===== src/rtl/adma_dm_axi_r.sv =====
// Read-side AXI data mover: R channel -> channel data buffer, with a local burst-boundary counter.
// Optional RLAST/RRESP checking and sticky error flags are enabled by defining ADMA_DM_R_CHK_EN.
module adma_dm_axi_r #(
  parameter int unsigned ATX_LEN_W      = 8,
  parameter int unsigned ATX_SRC_DATA_W = 256,
  parameter int unsigned ATX_NUM_OSTD   = 4
) (
  input  logic                      clk,
  input  logic                      rst_n,
  input  logic [ATX_LEN_W-1:0]      atx_arlen,
  input  logic                      atx_vld,
  output logic                      atx_rdy,
  output logic [ATX_SRC_DATA_W-1:0] atx_rdata,
  output logic                      atx_rlast,
  output logic                      atx_rdata_vld,
  input  logic                      atx_rdata_rdy,
  input  logic [ATX_SRC_DATA_W-1:0] m_rdata_i,
  input  logic [1:0]                m_rresp_i,
  input  logic                      m_rlast_i,
  input  logic                      m_rvalid_i,
  output logic                      m_rready_o,
  output logic                      err_resp_o,
  output logic                      err_last_o,
  input  logic                      err_clr_i
);

  localparam int unsigned PTR_W = $clog2(ATX_NUM_OSTD);
  localparam int unsigned CNT_W = PTR_W + 1;

  logic [ATX_LEN_W-1:0]      len_mem [ATX_NUM_OSTD];
  logic [PTR_W-1:0]          len_wptr;
  logic [PTR_W-1:0]          len_rptr;
  logic [CNT_W-1:0]          len_cnt;
  logic [ATX_LEN_W-1:0]      len_h;
  logic                      fifo_nonempty;
  logic                      len_push;
  logic                      len_pop;

  logic [ATX_LEN_W-1:0]      cnt;
  logic                      exp_last;
  logic                      r_hsk;

  logic [ATX_SRC_DATA_W-1:0] sb_data [2];
  logic [1:0]                sb_last;
  logic                      sb_wptr;
  logic                      sb_rptr;
  logic [1:0]                sb_cnt;
  logic                      sb_space;
  logic                      sb_pop;

  // Ready/valid terms derive only from registered occupancy, keeping RREADY off the buffer-ready path
  assign fifo_nonempty = (len_cnt != '0);
  assign atx_rdy       = (len_cnt != CNT_W'(ATX_NUM_OSTD));
  assign len_h         = len_mem[len_rptr];
  assign exp_last      = (cnt == len_h);
  assign sb_space      = (sb_cnt != 2'd2);
  assign m_rready_o    = sb_space & fifo_nonempty;
  assign r_hsk         = m_rvalid_i & m_rready_o;
  assign len_push      = atx_vld & atx_rdy;
  assign len_pop       = r_hsk & exp_last;
  assign atx_rdata_vld = (sb_cnt != 2'd0);
  assign sb_pop        = atx_rdata_vld & atx_rdata_rdy;
  assign atx_rdata     = sb_data[sb_rptr];
  assign atx_rlast     = sb_last[sb_rptr];

  // Outstanding burst-length FIFO
  always_ff @(posedge clk) begin
    if (!rst_n) begin
      len_wptr <= '0;
      len_rptr <= '0;
      len_cnt  <= '0;
      for (int i = 0; i < int'(ATX_NUM_OSTD); i++) len_mem[i] <= '0;
    end else begin
      if (len_push) begin
        len_mem[len_wptr] <= atx_arlen;
        len_wptr          <= len_wptr + PTR_W'(1);
      end
      if (len_pop) len_rptr <= len_rptr + PTR_W'(1);
      case ({len_push, len_pop})
        2'b10:   len_cnt <= len_cnt + CNT_W'(1);
        2'b01:   len_cnt <= len_cnt - CNT_W'(1);
        default: len_cnt <= len_cnt;
      endcase
    end
  end

  // Beat counter regenerates the burst boundary from the head length
  always_ff @(posedge clk) begin
    if (!rst_n) begin
      cnt <= '0;
    end else if (r_hsk) begin
      cnt <= exp_last ? '0 : cnt + ATX_LEN_W'(1);
    end
  end

  // Two-entry skid buffer toward the data buffer
  always_ff @(posedge clk) begin
    if (!rst_n) begin
      sb_data[0] <= '0;
      sb_data[1] <= '0;
      sb_last    <= '0;
      sb_wptr    <= 1'b0;
      sb_rptr    <= 1'b0;
      sb_cnt     <= 2'd0;
    end else begin
      if (r_hsk) begin
        sb_data[sb_wptr] <= m_rdata_i;
        sb_last[sb_wptr] <= exp_last;
        sb_wptr          <= ~sb_wptr;
      end
      if (sb_pop) sb_rptr <= ~sb_rptr;
      case ({r_hsk, sb_pop})
        2'b10:   sb_cnt <= sb_cnt + 2'd1;
        2'b01:   sb_cnt <= sb_cnt - 2'd1;
        default: sb_cnt <= sb_cnt;
      endcase
    end
  end

`ifdef ADMA_DM_R_CHK_EN
  logic err_resp_q;
  logic err_last_q;
  logic unused_resp0;

  assign unused_resp0 = m_rresp_i[0];

  // Sticky error flags; a new error in the clear cycle keeps its flag set
  always_ff @(posedge clk) begin
    if (!rst_n) begin
      err_resp_q <= 1'b0;
      err_last_q <= 1'b0;
    end else begin
      if (r_hsk && m_rresp_i[1])           err_resp_q <= 1'b1;
      else if (err_clr_i)                  err_resp_q <= 1'b0;
      if (r_hsk && (m_rlast_i != exp_last)) err_last_q <= 1'b1;
      else if (err_clr_i)                  err_last_q <= 1'b0;
    end
  end

  assign err_resp_o = err_resp_q;
  assign err_last_o = err_last_q;
`else
  logic unused_chk;

  assign unused_chk = ^{m_rresp_i, m_rlast_i, err_clr_i};
  assign err_resp_o = 1'b0;
  assign err_last_o = 1'b0;
`endif

endmodule


===== config.mk =====
export PLATFORM = ihp-sg13g2
export DESIGN_NAME = adma_dm_axi_r
export DESIGN_NICKNAME = d
export VERILOG_FILES = /design/src/rtl/adma_dm_axi_r.sv
export SDC_FILE = /design/constraint.sdc
export NUM_CORES = 1
export LEC_CHECK = 0
export BUFFER_PORTS_ARGS = -buffer_cell sg13g2_buf_2
export CAP_MARGIN = 20
export CORE_MARGIN = 20
export CORE_UTILIZATION = 46
export CTS_CLUSTER_SIZE = 4
export DETAILED_ROUTE_END_ITERATION = 6
export GPL_TIMING_DRIVEN = 0
export PLACE_DENSITY = 0.81
export SLEW_MARGIN = 25
export SYNTH_ARGS = -nofsm -noshare
export SYNTH_HDL_FRONTEND = slang
export SYNTH_SLANG_ARGS = --single-unit

===== constraint.sdc =====
create_clock -name clk -period 1.45 [get_ports clk]
set_input_delay 0.0725 -clock clk [delete_from_list [all_inputs] [get_ports clk]]
set_output_delay 0.0725 -clock clk [all_outputs]
set_load 0.01 [all_outputs]

===== ihp-sg13g2_excerpts/config.mk =====
# From ihp-sg13g2/config.mk (excerpt)
# A value set with ?= is a default, which the design's own settings replace.
export DONT_USE_CELLS += \
sg13g2_lgcp_1 \
sg13g2_sighold \
sg13g2_slgcp_1 \
sg13g2_dfrbp_2
export IO_PLACER_V ?= Metal2
export IO_PLACER_H ?= Metal3
export CORE_MARGIN ?= 17.5
export PLACE_DENSITY ?= 0.65
export MIN_ROUTING_LAYER    ?= Metal2
export MAX_ROUTING_LAYER    ?= Metal5

===== ihp-sg13g2_excerpts/tech.lef =====
# From ihp-sg13g2/lef/sg13g2_tech.lef (excerpt)
LAYER Metal2
  TYPE ROUTING ;
  DIRECTION VERTICAL ;
  PITCH 0.48 ;
  WIDTH 0.20 ;
END Metal2
LAYER Metal3
  TYPE ROUTING ;
  DIRECTION HORIZONTAL ;
  PITCH 0.42 ;
  WIDTH 0.20 ;
END Metal3
LAYER Metal4
  TYPE ROUTING ;
  DIRECTION VERTICAL ;
  PITCH 0.48 ;
  WIDTH 0.20 ;
END Metal4
LAYER Metal5
  TYPE ROUTING ;
  DIRECTION HORIZONTAL ;
  PITCH 0.42 ;
  WIDTH 0.20 ;
END Metal5
# From ihp-sg13g2/lef/sg13g2_stdcell.lef (excerpt)
SITE CoreSite
  CLASS CORE ;
  SIZE 0.48 BY 3.78 ;
END CoreSite

===== ihp-sg13g2_excerpts/setRC.tcl =====
# From ihp-sg13g2/setRC.tcl (excerpt)
# kohm/um and pF/um, for estimates until the routed wires are extracted.
set_layer_rc -layer Metal2 -resistance 2.53519E-03 -capacitance 1.69121E-04
set_layer_rc -layer Metal3 -resistance 1.54329E-03 -capacitance 1.82832E-04
set_layer_rc -layer Metal4 -resistance 6.31424E-04 -capacitance 1.66454E-04
set_layer_rc -layer Metal5 -resistance 6.84051E-04 -capacitance 8.57431E-05
set_wire_rc -signal -resistance 2.07259E-03 -capacitance 1.73072E-04
set_wire_rc -clock -resistance 2.48603E-03 -capacitance 1.44812E-04

===== ihp-sg13g2_excerpts/cells.lib =====
/* Excerpt of the cell library that the flow read, with its values unchanged. Cells: for some kinds
   of gate, the type with the most total area after synthesis of run 1. It also covers part of the
   worst setup path after layout of run 1. Delay tables are given for some arcs of that path. Where
   several tables fit an arc's edges, the slowest sets its delay; tables that set no delay on this
   path are left out. Other cells, attributes and tables are omitted. */
/* ihp-sg13g2/lib/sg13g2_stdcell_typ_1p20V_25C.lib */
library (sg13g2_stdcell_typ_1p20V_25C) {
  delay_model : table_lookup;
  capacitive_load_unit (1,pf);
  leakage_power_unit : "1pW";
  time_unit : "1ns";
  voltage_unit : "1V";
  nom_temperature : 25;
  nom_voltage : 1.2;
  operating_conditions (sg13g2_stdcell_typ_1p20V_25C) {
    process : 1;
    temperature : 25;
    voltage : 1.2;
  }
  lu_table_template (TIMING_DELAY_7x7ds1) {
    variable_1 : input_net_transition;
    variable_2 : total_output_net_capacitance;
  }
  cell (sg13g2_a22oi_1) {
    area : 10.8486;
    cell_leakage_power : 138.865;
    pin (Y) {
      direction : "output";
      function : "!((A1*A2)+(B1*B2))";
    }
    pin (A1) {
      direction : "input";
      capacitance : 0.00310361;
    }
    pin (A2) {
      direction : "input";
      capacitance : 0.00309569;
    }
    pin (B1) {
      direction : "input";
      capacitance : 0.00303787;
    }
    pin (B2) {
      direction : "input";
      capacitance : 0.00301539;
    }
  }
  cell (sg13g2_dfrbpq_1) {
    area : 48.9888;
    cell_leakage_power : 510.516;
    pin (Q) {
      direction : "output";
      function : "IQ";
    }
    pin (CLK) {
      direction : "input";
      capacitance : 0.00276968;
    }
    pin (D) {
      direction : "input";
      capacitance : 0.00141962;
    }
    pin (RESET_B) {
      direction : "input";
      capacitance : 0.00508666;
    }
    ff (IQ,IQN) {
      clear : "RESET_B'";
      clocked_on : "CLK";
      next_state : "D";
    }
  }
  cell (sg13g2_mux2_1) {
    area : 18.144;
    cell_leakage_power : 246.339;
    pin (X) {
      direction : "output";
      function : "(!S*A0)+(S*A1)";
    }
    pin (A0) {
      direction : "input";
      capacitance : 0.00278055;
    }
    pin (A1) {
      direction : "input";
      capacitance : 0.00288461;
    }
    pin (S) {
      direction : "input";
      capacitance : 0.00505031;
    }
  }
  cell (sg13g2_nor4_2) {
    area : 21.7728;
    pin (Y) {
      direction : "output";
      function : "!(A+B+C+D)";
      timing () {
        related_pin : "B";
        timing_sense : negative_unate;
        timing_type : combinational;
        cell_rise (TIMING_DELAY_7x7ds1) {
          index_1 ("0.0186, 0.0966, 0.174, 0.3294, 0.6408, 1.263, 2.5074");
          index_2 ("0.001, 0.0468, 0.078, 0.1296, 0.216, 0.36, 0.6");
          values ( \
            "0.106402, 0.381209, 0.565723, 0.870422, 1.38039, 2.23012, 3.64633", \
            "0.131772, 0.407908, 0.592791, 0.898184, 1.40872, 2.25888, 3.6756", \
            "0.148284, 0.429142, 0.614416, 0.91995, 1.43094, 2.28123, 3.69725", \
            "0.171035, 0.469407, 0.655678, 0.961455, 1.47611, 2.32276, 3.73989", \
            "0.198486, 0.541047, 0.735455, 1.04524, 1.55715, 2.40812, 3.82583", \
            "0.229612, 0.652975, 0.869757, 1.19948, 1.724, 2.5772, 3.99471", \
            "0.283305, 0.82364, 1.08197, 1.45514, 2.02385, 2.90841, 4.33699" \
          );
        }
      }
    }
    pin (A) {
      direction : "input";
      capacitance : 0.00575888;
    }
    pin (B) {
      direction : "input";
      capacitance : 0.00571716;
    }
    pin (C) {
      direction : "input";
      capacitance : 0.00567206;
    }
    pin (D) {
      direction : "input";
      capacitance : 0.00553397;
    }
  }
  cell (sg13g2_xor2_1) {
    area : 14.5152;
    pin (X) {
      direction : "output";
      function : "(A^B)";
      timing () {
        related_pin : "B";
        timing_sense : positive_unate;
        timing_type : combinational;
        when : "!A";
        cell_fall (TIMING_DELAY_7x7ds1) {
          index_1 ("0.0186, 0.0966, 0.174, 0.3294, 0.6408, 1.263, 2.5074");
          index_2 ("0.001, 0.0234, 0.039, 0.0648, 0.108, 0.18, 0.3");
          values ( \
            "0.0809645, 0.141876, 0.177067, 0.234528, 0.330408, 0.490294, 0.756544", \
            "0.112178, 0.174534, 0.210026, 0.267472, 0.363279, 0.522967, 0.78912", \
            "0.133433, 0.197358, 0.233275, 0.290774, 0.386687, 0.546587, 0.812502", \
            "0.163567, 0.230612, 0.266597, 0.324382, 0.420676, 0.5805, 0.846538", \
            "0.203263, 0.277128, 0.313833, 0.37142, 0.467291, 0.6271, 0.893498", \
            "0.253888, 0.337879, 0.376417, 0.43392, 0.530161, 0.689753, 0.955462", \
            "0.313236, 0.417072, 0.460775, 0.52154, 0.618794, 0.779204, 1.04564" \
          );
        }
      }
    }
    pin (A) {
      direction : "input";
      capacitance : 0.00574527;
    }
    pin (B) {
      direction : "input";
      capacitance : 0.00513561;
    }
  }
}

# Word-level counts from Yosys, hierarchy flattened
# Memories as Yosys holds them, arrays and structs flattened. A register that Yosys moved wholly into a read port is not among the register bits.
# Index checks and enable logic that the tools add are counted.
# totals
regBits,21
latchBits,0
ram_bits,544
romBits,0
inputBits,273
elab_cells,66
mem_count,2
# mem_list
memory,words,width,read_ports,rd_ports_with_merged_regs,wr,line_no,source
sb_data,2,256,1,1,2,43,logic [ATX_SRC_DATA_W-1:0] sb_data [2];
len_mem,4,8,1,1,4,30,logic [ATX_LEN_W-1:0] len_mem [ATX_NUM_OSTD];
# classes
add_sub_neg,7
mul,0
div_mod_pow,0
magnitude_cmp,3
n_eq_ne,7
shifts,0
mux,25
bitwise_logic,7
reduce_logical,7
# ops
op,n
256-bit 2-to-1 mux,1
256-bit OR reduction,1
8-bit 2-to-1 mux,2
1-bit 2-to-1 mux,15
8-bit by 1-bit adder with 8-bit output (second input constant),1
8-bit equality test,1
8-bit OR reduction,1
2-bit by 1-bit adder with 2-bit output (second input constant),3
2-bit 2-to-1 mux,3
3-bit one-hot mux with 2 select lines,1
2-bit nonzero test,3
1-bit AND,5
2-bit by 1-bit equality test with 1-bit output (second input constant),2
2-bit equality test (second input constant),2
1-bit by 2-bit less-than comparator with 1-bit output (second input constant),2
2-bit one-hot mux with 2 select lines,1
3-bit by 1-bit adder with 3-bit output (second input constant),1
3-bit != test (second input constant),1
3-bit nonzero test,1
3-bit by 1-bit subtractor with 3-bit output (second input constant),1
2-bit bitwise mux,1
2-bit != test (second input constant),1
1-bit NOT,2
2-bit by 1-bit subtractor with 2-bit output (second input constant),1
other kinds (3),3

# Longest topological paths before layout
# Gate-level depths: netlist of run 1.
# logic_depth
word_depth,8
depth_mapped,10

# Least setup slack after synthesis of run 1
# No wires, ideal clock.
# synth_timing
kind,flip-flop to flip-flop
from,reg with a tool-made name
to,reg len_cnt[1]
arrival_time_ps,1308
setup_slack_ps,20
path_stages_with_launch,10
cell_sequence,dfrbpq_1 > buf_16 > mux4_1 > xnor2_1 > nand4_1 > nor4_2 > buf_8 > mux2_2 > xnor2_1 > nor2_1
# synth_lines
item,line_no,source
"end signal, assigned",80,2'b10: len_cnt <= len_cnt + CNT_W'(1);
"end signal, assigned",81,2'b01: len_cnt <= len_cnt - CNT_W'(1);
"end signal, assigned",82,default: len_cnt <= len_cnt;
"end, declared",33,logic [CNT_W-1:0] len_cnt;

# The excerpt's cells in the synthesized netlist of run 1
# synth_cell_usage
cell_type,n,area_um2
dfrbpq_1,568,27825.6
a22oi_1,514,5576.2
mux2_1,260,4717.4
xor2_1,8,116.1
nor4_2,1,21.8
types not in the excerpt (27),890,7025.4
all cells,2241,45282.5

# Cell delays on the worst setup path of the routed design of run 1
# Extracted parasitics: loads include the wires, and delays are computed at the effective capacitance, not at the whole load.
# layout_launch
kind,flip-flop to flip-flop
launch_clock_arrival_ns,0.3975
# layout_path_arcs
cell_type,arc,edges,wire_delay_in_ns,in_slew_ns,output_load_pF,cell_delay_ns,out_arrival_ns
dfrbpq_2,CLK to Q,rise to rise,0.0000,0.0205,0.0210,0.1995,0.5970
buf_16,A to X,rise to rise,0.0003,0.0546,0.0826,0.0888,0.6861
buf_1,A to X,rise to rise,0.0022,0.0347,0.0158,0.0999,0.7881
mux4_1,S0 to X,rise to fall,0.0004,0.0723,0.0135,0.2670,1.0555
xnor2_1,B to Y,fall to rise,0.0002,0.0702,0.0192,0.1775,1.2332
nand2_2,B to Y,rise to fall,0.0006,0.1871,0.0130,0.1072,1.3411
nor4_2,B to Y,fall to rise,0.0002,0.0667,0.0113,0.1841,1.5254
buf_8,A to X,rise to rise,0.0002,0.1652,0.0327,0.1283,1.6539
buf_1,A to X,rise to rise,0.0002,0.0354,0.0157,0.1000,1.7541
nand2_2,B to Y,rise to fall,0.0003,0.0720,0.0091,0.0689,1.8233
xor2_1,B to X,fall to fall,0.0001,0.0474,0.0114,0.1209,1.9443
nor2_2,A to Y,fall to rise,0.0002,0.0857,0.0083,0.0832,2.0278
# layout_capture
arrival_time_ns,2.0278
t_required_ns,1.7219
setup_slack_ns,-0.3059

==> impl_metrics.yaml, run 1 <==
status:
  outcome: "complete, but fails checks"
  failed_checks: "fanout limit, setup timing"
timing:
  setup_viol: 93
  max_fanout_violation_count: 1
  finalWorstPathRequiredPeriod_ps: 1756
  unrepaired_setup_endpoints_after_global_routing: "true"
  max_slew.worst_pin.slew_ps: 301.9
  fmax_mhz: 569.5
  timing.final.max_slew_violations: 0
  relSlewSlack_pct: 87.96
  hold_viol: 0
  crit_path_setup_slack_layout_ps: -305.9
  timing.clock.skew_ps: 19.75
  hold_slack_ps: 155.6
  post-route-period-util_pct: 121.1
yosys:
  yosysTopAreaCell: "sg13g2_dfrbpq_1"
  synthesis.area_mm2: 0.04530
  synth_top_area_share_pct: 61.45
  sequential_fraction_of_the_synthesis_area_pct: 61.45
  netlist_top_cells_count: "sg13g2_dfrbpq_1, sg13g2_inv_1, sg13g2_a22oi_1, sg13g2_mux2_1, sg13g2_buf_4"
  synth_comb_area_leader: "compound AO/OA/AOI/OAI gates"
  ys_ff_latch: 568
  post_synth.cell_area_avg_um2: 20.22
  synthesis.yosys.warnings: 1
  syn-instance-count: 2241
  synth_simple_gate_area_share_pct: 2.108
  synthTopCellsByArea: "sg13g2_dfrbpq_1, sg13g2_a22oi_1, sg13g2_mux2_1"
  dominantRegCellSynth: "sg13g2_dfrbpq_1"
  fraction_of_synthesized_cell_area_in_xor_and_xnor_cells_pct: 0.8014
  synth.most_common_cell: "sg13g2_dfrbpq_1"
  ys_types: 32
  synthMuxAreaShare_pct: 11.18
  synth-compound-area-share_pct: 13.11
clocking:
  clockBufferDepth: 4
  cts_htree_levels: 5
  cts_root_buf: "sg13g2_buf_16"
  tritoncts: "built"
  cts_buffers: 191
  clk_pin_slew_ps: 20
  insertion_delay_ps: 410
  cts.sink_count: 568
job:
  cap_violations: 0
pwr:
  power.clock.fraction_pct: 45.7
  leakage_power_summed_over_all_cells_uw: 2.461
  sw_frac_of_total_pct: 21.54
  total_switching_power_uw: 13380
  power.sequential.fraction_pct: 38.9
  pwr_density_cell_mw_per_mm2: 833.6
  p_int_uw: 48720
  power.combinational.fraction_pct: 15.4
  worst_ir_drop_vdd_v: 0.02282
worst_setup_path:
  path_class: "register to register"
  cpPeakStageDelay_ps: 270
  worst-path-max-fanout: 7
  timing.critical_path.to_type: "register"
  crit_slowest_cell: "sg13g2_mux4_1"
  top_family_by_delay_on_critical_path: "simple AND/OR/NAND/NOR gates"
  setup.reg_to_reg.worst_slack_ps: -310
  worstSetupStartpointType: "register"
  data_required_time_of_the_worst_path_ps: 1720
  critical_path_arrival_ps: 2030
  crit_chain: "buf_16 > buf_1 > mux4_1 > xnor2_1 > nand2_2 > nor4_2 > buf_8 > buf_1 > nand2_2 > xor2_1 > nor2_2"
  critical_path_buf_inv_count: 4
floorplanning:
  core_mm2: 0.09715
  die-height_um: 353.8
  number_of_well_taps: 0
  floorplan.die_area_mm2: 0.1252
  chipWidth_um: 353.8
  rows: 82
  initial_core_utilization_pct: 46.63
  top_level_ports: 535
detailed_routing:
  detailedRoute.firstIterationViolations: 4097
  vias: 28100
  wl_per_cell_um: 47.90
  first_pass_iters: 6
  detail_route.vias_per_cell: 7.001
  antenna_violating_nets_post_route: 0
  routed_wl_um: 192300
  drc: 0
global_routing:
  grt_resource_usage_total_pct: 16.52
  antenna_found_initial: 1
  first_global_vias: 25690
  grt_pass1_wl_um: 231000
  grt_max_degree: 17
  gr-total-overflow: 0
place:
  dpl_cell_area_mm2: 0.05527
  dp.cells: 3483
  buffer_ports.inserted: 526
  finalWeightedCongestion: 0.6743
  post_detail_place_hpwl_um: 89660
finish:
  layout-area-overhead-vs-synth_pct: 64.46
  post-route-cell-area_mm2: 0.07450
  nFillCells: 2710
  finalNonFillerCells: 4014
  num-nets-final: 4275
  drive_above_1_share_pct: 27.63
  antenna-diode-count: 0
worst_hold_path:
  worstHoldPathType: "input port to register"
stage by stage:
step	setup TNS [ps]	util [%]	power, uW	setup slack (ps)
5_1_grt	-12720	76.69	62930	-369.7
4_1_cts	-1398	73.48	58920	-149.9
6_report	-6231	76.69	62110	-305.9
3_3_place_gp	-71910	55.78	29490	-268.7
2_1_floorplan	0	-	27290	19.82
3_5_place_dp	-369390	56.89	29920	-969.2
tightest hold or removal path: cells and delay by family:
| kind | cells | cell delay (ps) |
|---|---|---|
| buffers and inverters | 3 | 260 |
| and+or+nand+nor | 2 | 100 |
| xor gates and xnor gates | 1 | 90 |
power groups by stage:
stage	clock network (uW)	logic (uW)	registers (uW)
after global routing	28900	9820	24200
after detailed placement	0	5900	24000
after floorplan	0	3430	23900
final	28400	9540	24200
after CTS	27500	7530	23900
after global placement	0	5540	24000
timing repair:
action | 4_1_cts | 5_1_grt
setup endpoints to repair | 795 | 577
setup buffers | 18 | 50
hold buffers | 267 | 0
pin swaps | 27 | 94
gates resized for setup | 409 | 263
endpoints found under the hold margin | 558 | 0
worst paths after layout:
kind	from	endpoint	depth (start not counted)
worst max-delay path	register	register	11
worst min register to register	sb_data[1][79]$_SDFFCE_PN0P_	sb_data[1][79]$_SDFFCE_PN0P_	2
worst max register to register	register	register	11
worst min-delay path	m_rvalid_i	cnt[0]$_SDFFE_PN0P_	6
cell usage in the layout (no fill, tap or decap):
cell	n
sg13g2_dfrbpq_1	562
sg13g2_tielo	2
sg13g2_nor3_2	5
sg13g2_tiehi	568
sg13g2_nand4_1	2
sg13g2_mux4_1	8
sg13g2_buf_8	135
sg13g2_nor2_1	44
sg13g2_or2_1	3
sg13g2_a21oi_1	16
sg13g2_xnor2_1	17
sg13g2_nand2_1	22
sg13g2_dlygate4sd3_1	267
sg13g2_nand3_1	14
sg13g2_nand2_2	7
sg13g2_and2_1	5
sg13g2_xor2_1	8
sg13g2_buf_4	67
sg13g2_a21oi_2	5
sg13g2_buf_1	59
sg13g2_inv_1	522
sg13g2_and4_1	1
sg13g2_buf_16	289
sg13g2_o21ai_1	18
sg13g2_a22oi_1	514
sg13g2_nor2b_1	1
sg13g2_buf_2	567
sg13g2_nor2b_2	2
sg13g2_inv_2	5
sg13g2_nor4_2	1
sg13g2_mux2_2	12
sg13g2_dfrbpq_2	6
sg13g2_nand2b_1	2
sg13g2_mux2_1	250
sg13g2_nor2_2	8
state kept, by name (all words and copies together), names as in the netlist, named ones only:
register and cells:
cnt 8, len_cnt 3, len_mem 32, len_rptr 2, len_wptr 2, sb_cnt 2
sb_data 512, sb_last 2, sb_rptr 1, sb_wptr 1
kinds of logic (layout without fill, tap and decap cells):
logic type                count (synthesis)  after routing
muxes                                   270            270
buffers and inverters                   706           1911
and+or+nand+nor                         117            117
DFF                                     568            568
other                                     2            570
AOI/OAI and AO/OA                       553            553
xor gates and xnor gates                 25             25
routing by layer:
metal	share of wire, %	wire [um]	vias up	GRT usage, %
Metal5	1.4	2676	-	0.3891
Metal1	-	-	11080	-
Metal4	16	31460	266	2.693
Metal2	42	80810	13450	39.41
Metal3	40	77320	3306	25.21
area by class of cell:
| type | count | area (um2) | share of cell area [%] |
|---|---|---|---|
| flip-flops and latches | 568 | 27840 | 37.36 |
| inverters | 527 | 2878 | 3.862 |
| clock buffers | 205 | 9299 | 12.48 |
| plain buffers | 173 | 4057 | 5.445 |
| multi-input cells | 965 | 12450 | 16.72 |
| tie cells | 570 | 4137 | 5.553 |
| repair buffers | 1006 | 13840 | 18.58 |
Note: power is estimated with default switching activity, not from simulation.
==> inputs of run 2 (changes only) <==
==> constraint.sdc (replaced) <==
create_clock -name clk -period 1.5 [get_ports clk]
set_input_delay 0.075 -clock clk [delete_from_list [all_inputs] [get_ports clk]]
set_output_delay 0.075 -clock clk [all_outputs]
set_load 0.01 [all_outputs]
==> run 2 against run 1 <==
  * Sequential cell count unchanged
  * Cell area decreased by 2.1%
  * Highest routed layer unchanged
  * Register-to-register slack improved by 70 ps
  * Setup slack improved by 73 ps
  * First-iteration DRC count decreased by 17%
  * The flow still finishes with violations (fanout limit, setup timing)
  * Clock-buffer cell count unchanged
  * Global-route usage decreased by 0.14 points
==> impl_metrics.yaml, run 2 (synthesis results as in run 1) <==
pwr:
  leakage_power_summed_over_all_cells_uw: 2.484
  total_switching_power_uw: 12700
  pwr_density_cell_mw_per_mm2: 813.4
  p_int_uw: 46640
  worst_ir_drop_vdd_v: 0.01307
  power.combinational.fraction_pct: 14.5
  power.clock.fraction_pct: 46.1
  sw_frac_of_total_pct: 21.39
  power.sequential.fraction_pct: 39.3
  finalPower_uw: 59340
place:
  pre_cts_ws_ps: -919.2
  finalWeightedCongestion: 0.6743
  dpl_cell_area_mm2: 0.05527
  buffer_ports.inserted: 526
  post_detail_place_hpwl_um: 89660
detailed_routing:
  routed_wl_um: 185800
  detailroute.wirelength.metal4_um: 28640
  antenna_violating_nets_post_route: 0
  detailedRoute.firstIterationViolations: 3383
  dr.max_layer_used: "Metal5"
  metal2Wirelength_um: 79630
  first_pass_iters: 6
  metal3WireLength_um: 75720
  detail_route.vias_per_cell: 6.901
  vias: 27560
  drc: 0
  wl_per_cell_um: 46.53
finish:
  drive_above_1_share_pct: 27.04
  final_cell_mix: "sg13g2_buf_2, sg13g2_tiehi, sg13g2_dfrbpq_1, sg13g2_inv_1, sg13g2_a22oi_1"
  nFillCells: 2929
  mostFrequentLayoutCell: "sg13g2_buf_2"
  post-route-cell-area_mm2: 0.07296
  num-nets-final: 4255
  max_flop_register: "sb_data"
  finalCoreUtilization_pct: 75.09
  antenna-diode-count: 0
  reg_top3: "sb_data x512, len_mem x32, cnt x8"
  layout-area-overhead-vs-synth_pct: 61.04
  largest_register_ffs: 512
timing:
  timing.final.max_slew_violations: 0
  fmax_mhz: 577.1
  crit_path_setup_slack_layout_ps: -232.8
  max_fanout_violation_count: 1
  hold_viol: 0
  relSlewSlack_pct: 88.48
  max_slew.worst_pin.slew_ps: 288.8
  timing.clock.skew_ps: 18.77
  post-route-period-util_pct: 115.5
  unrepaired_setup_endpoints_after_global_routing: "true"
  setup_viol: 41
  hold_slack_ps: 134.0
  finalWorstPathRequiredPeriod_ps: 1733
global_routing:
  first_global_vias: 25490
  grt_max_degree: 17
  grt_pass1_wl_um: 228900
  grt_resource_usage_total_pct: 16.37
  antenna_found_initial: 1
  gr-total-overflow: 0
worst_setup_path:
  timing.critical_path.to_type: "register"
  worst-path-max-fanout: 7
  data_required_time_of_the_worst_path_ps: 1770
  path_class: "register to register"
  critical_path_arrival_ps: 2010
  worstSetupStartpointType: "register"
floorplanning:
  die-height_um: 353.8
  top_level_ports: 535
  number_of_well_taps: 0
  chipWidth_um: 353.8
  core_mm2: 0.09715
  rows: 82
  initial_core_utilization_pct: 46.63
  floorplan.die_area_mm2: 0.1252
status:
  outcome: "complete, but fails checks"
  failed_checks: "fanout limit, setup timing"
clocking:
  cts_htree_levels: 5
  cts.sink_count: 568
  cts_buffers: 191
  cts_root_buf: "sg13g2_buf_16"
  clockBufferDepth: 4
  clk_pin_slew_ps: 20
  insertion_delay_ps: 410
  tritoncts: "built"
job:
  cap_violations: 0
worst_hold_path:
  start_point_of_the_worst_hold_path: "m_rvalid_i"
  worstHoldPathType: "input port to register"
## run 2: cell types whose count changed in the layout (fill, tap and decap cells not counted), moves of 6 or more
cell	delta
sg13g2_buf_1	-9
sg13g2_buf_16	-38
sg13g2_mux2_1	+7
sg13g2_mux2_2	-7
sg13g2_nor2_1	+6
sg13g2_buf_4	+15
sg13g2_buf_2	+14
sg13g2_nor2_2	-6
## run 2: metrics by stage
stage          cells  setup TNS [ps]
2_1_floorplan   2809               0
3_3_place_gp    3335          -41650
3_5_place_dp    3483         -335140
4_1_cts         3965          -749.0
5_1_grt         3994           -9187
6_report        3994           -3751
## run 2: final cells by class
cell class	count	area, um2	area share [%]
Timing Repair Buffer	988	13210	18.11
Buffer	171	3197	4.382
Sequential cell	568	27830	38.15
Clock buffer	205	9299	12.75
Inverter	527	2883	3.952
Tie cell	570	4137	5.670
Multi-Input combinational cell	965	12400	16.99
## run 2: critical path, stage by stage (launching register included)
cell and delay (ps):
sg13g2_dfrbpq_2 200, sg13g2_buf_16 80, sg13g2_mux4_1 270, sg13g2_xnor2_1 160
sg13g2_nand4_1 220, sg13g2_nor4_2 200, sg13g2_buf_8 140, sg13g2_mux2_2 180
sg13g2_xnor2_1 90, sg13g2_nor2_1 50
## run 2: layer usage
layer,vias to the layer above,global-route usage [%]
Metal5,-,0.1864
Metal4,193,3.179
Metal3,3034,25.21
Metal2,13300,38.53
Metal1,11040,-
## run 2: what timing repair did
action | CTS | global route
hold buffers | 267 | 0
cloned | 0 | 0
hold endpoints to repair | 559 | 0
resized for setup | 345 | 206
setup endpoints to repair | 784 | 545
pin swaps | 17 | 46
setup buffers | 12 | 36
## run 2: power by group through the flow
stage | Sequential (uW) | Combinational (uW) | Clock, uW
global placement | 23200 | 5360 | 0
floorplan | 23100 | 3320 | 0
global route | 23400 | 8890 | 27800
detailed placement | 23200 | 5710 | 0
finish | 23300 | 8620 | 27400
CTS | 23100 | 7070 | 26600
## run 2: worst paths after layout
check | to | slack [ps] | cells after the start
worst min register to register | sb_data[1][79]$_SDFFCE_PN0P_ | 310 | 2
worst max-delay path | len_cnt[1]$_SDFFE_PN0P_ | -230 | 9
worst min-delay path | cnt[1]$_SDFFE_PN0P_ | 130 | 7
worst max register to register | len_cnt[1]$_SDFFE_PN0P_ | -230 | 9
==> inputs of run 3 (changes only) <==
==> constraint.sdc (replaced) <==
create_clock -name clk -period 1.4 [get_ports clk]
set_input_delay 0.07 -clock clk [delete_from_list [all_inputs] [get_ports clk]]
set_output_delay 0.07 -clock clk [all_outputs]
set_load 0.01 [all_outputs]
==> run 3 against run 2 <==
  * Sequential power grew 8%
  * Wire length grew 16%
  * Power grew 13%
  * Sequential cell count is the same
  * Final cell count grew 3.4%
  * Largest cell class unchanged
  * Clock-buffer cell count is the same
  * Global-route usage grew 1.0 points
  * Sequential share of layout area shrank 3.5 points
  * The run still ends with fanout limit, setup timing unresolved
  * Worst hold slack gained 71 ps
  * Non-clock buffer count grew 133
==> impl_metrics.yaml, run 3 (synthesis results as in run 1) <==
timing:
  max_fanout_violation_count: 1
  timing.clock.skew_ps: 43.20
  max_slew.worst_pin.slew_ps: 280.3
  relSlewSlack_pct: 88.82
  post-route-period-util_pct: 126.0
  unrepaired_setup_endpoints_after_global_routing: "true"
  timing.final.max_slew_violations: 0
  setup_viol: 560
  hold_slack_ps: 205.4
  finalWorstPathRequiredPeriod_ps: 1764
  crit_path_setup_slack_layout_ps: -364.0
  hold_viol: 0
  fmax_mhz: 566.9
clocking:
  clk_pin_slew_ps: 20
  cts.sink_count: 568
  cts_buffers: 191
  clockBufferDepth: 4
  cts_root_buf: "sg13g2_buf_16"
  tritoncts: "built"
  cts_htree_levels: 5
  insertion_delay_ps: 430
finish:
  mostFrequentLayoutCell: "sg13g2_tiehi"
  largest_register_ffs: 512
  reg_top3: "sb_data x512, len_mem x32, cnt x8"
  num-nets-final: 4388
  seqCellArea_mm2: 0.02784
  drive_above_1_share_pct: 28.96
  nFillCells: 2072
  multi_input_comb_area_mm2: 0.01249
  post-route-cell-area_mm2: 0.08032
  max_flop_register: "sb_data"
  final_cell_mix: "sg13g2_tiehi, sg13g2_dfrbpq_1, sg13g2_buf_2, sg13g2_inv_1, sg13g2_a22oi_1"
  layout-area-overhead-vs-synth_pct: 77.30
global_routing:
  antenna_found_initial: 3
  gr-total-overflow: 0
  first_global_vias: 26160
  grt_pass1_wl_um: 241900
  grt_resource_usage_total_pct: 17.40
  grt_max_degree: 17
floorplanning:
  die-height_um: 353.8
  chipWidth_um: 353.8
  number_of_well_taps: 0
  initial_core_utilization_pct: 46.63
  top_level_ports: 535
  core_mm2: 0.09715
  rows: 82
  floorplan.die_area_mm2: 0.1252
pwr:
  finalPower_uw: 67040
  pwr_density_cell_mw_per_mm2: 834.7
  leakage_power_summed_over_all_cells_uw: 2.336
  worst_ir_drop_vdd_v: 0.01848
detailed_routing:
  first_pass_iters: 5
  antenna_violating_nets_post_route: 0
  detail_route.vias_per_cell: 7.225
  routed_wl_um: 214700
  vias: 29830
  wl_per_cell_um: 52.02
  drc: 0
  detailedRoute.firstIterationViolations: 4878
worst_setup_path:
  timing.critical_path.to_type: "register"
  worst_r2r_path_depth: 11
  worst-path-max-fanout: 7
  critical_path_arrival_ps: 2030
  path_class: "register to register"
  setup.reg_to_reg.worst_slack_ps: -360
  data_required_time_of_the_worst_path_ps: 1660
  worstSetupStartpointType: "register"
status:
  outcome: "complete, but fails checks"
  failed_checks: "fanout limit, setup timing"
place:
  buffer_ports.inserted: 526
  finalWeightedCongestion: 0.6784
  post_detail_place_hpwl_um: 88080
  dpl_cell_area_mm2: 0.05527
worst_hold_path:
  worstHoldPathType: "input port to register"
job:
  cap_violations: 0
==> run 3: cell types whose count changed in the layout (fill, tap and decap cells not counted), sizes merged <==
cell and change:
antennanp +1, buf +132, dlygate4sd3 +1
==> run 3: power breakdown <==
part / internal (uW) / switching [uW] / total, uW
Clock: 21200 / 8630 / 29900
Sequential: 24200 / 865 / 25100
Combinational: 6560 / 5520 / 12100
==> run 3: worst min path at each step <==
stage | slack, ps | depth (start not counted) | from | to
global placement | 240 | 3 | atx_arlen[6] | len_mem[0][6]$_SDFFCE_PN0P_
CTS | 30 | 5 | rst_n | len_mem[2][0]$_SDFFCE_PN0P_
floorplan | 170 | 2 | atx_arlen[0] | len_mem[0][0]$_SDFFCE_PN0P_
global route | 40 | 4 | m_rdata_i[196] | sb_data[1][196]$_SDFFCE_PN0P_
detailed placement | 240 | 3 | atx_arlen[3] | len_mem[0][3]$_SDFFCE_PN0P_
finish | 210 | 4 | m_rdata_i[196] | sb_data[1][196]$_SDFFCE_PN0P_
==> run 3: metrics by stage <==
stage                     utilization [%]  std cells  TNS [ps]  setup WS (ps)
after CTS                           76.08       4006    -15640         -164.0
after global routing                82.67       4128    -73060         -420.1
after global placement              55.78       3335   -115160         -316.6
final                               82.67       4128    -69480         -364.0
after floorplan                         -       2809    -30.18         -30.18
after detailed placement            56.89       3483   -388390         -930.8
==> run 3: per-layer routing <==
layer,GRT usage (%),up-vias,wire length (um)
Metal4,2.944,357,34910
Metal5,0.3053,-,3502
Metal3,26.55,3794,88260
Metal2,41.54,14360,88060
Metal1,-,11310,-
==> run 3: final cells by class <==
class                      instances  area share, %
antenna                            1       0.006777
tie                              570          5.150
multi-input combinational        965          15.55
sequential                       568          34.66
buffer                           161          6.601
inverter                         527          3.601
clock buffer                     205          11.58
timing repair buffer            1131          22.85
==> run 3: critical path: stages (launching register included) <==
cell	delay [ps]
sg13g2_dfrbpq_2	200
sg13g2_buf_16	100
sg13g2_buf_8	70
sg13g2_mux4_1	250
sg13g2_xnor2_1	120
sg13g2_nand4_1	210
sg13g2_nor4_2	180
sg13g2_buf_8	140
sg13g2_buf_1	90
sg13g2_nand2_2	70
sg13g2_xor2_1	120
sg13g2_nor2_2	80
==> run 3: repair_timing <==
item,4_1_cts,5_1_grt
gates resized for setup,597,449
hold buffers,268,0
endpoints found under the hold margin,558,0
setup buffers,55,139
pin swaps,161,338
setup endpoints to repair,800,742
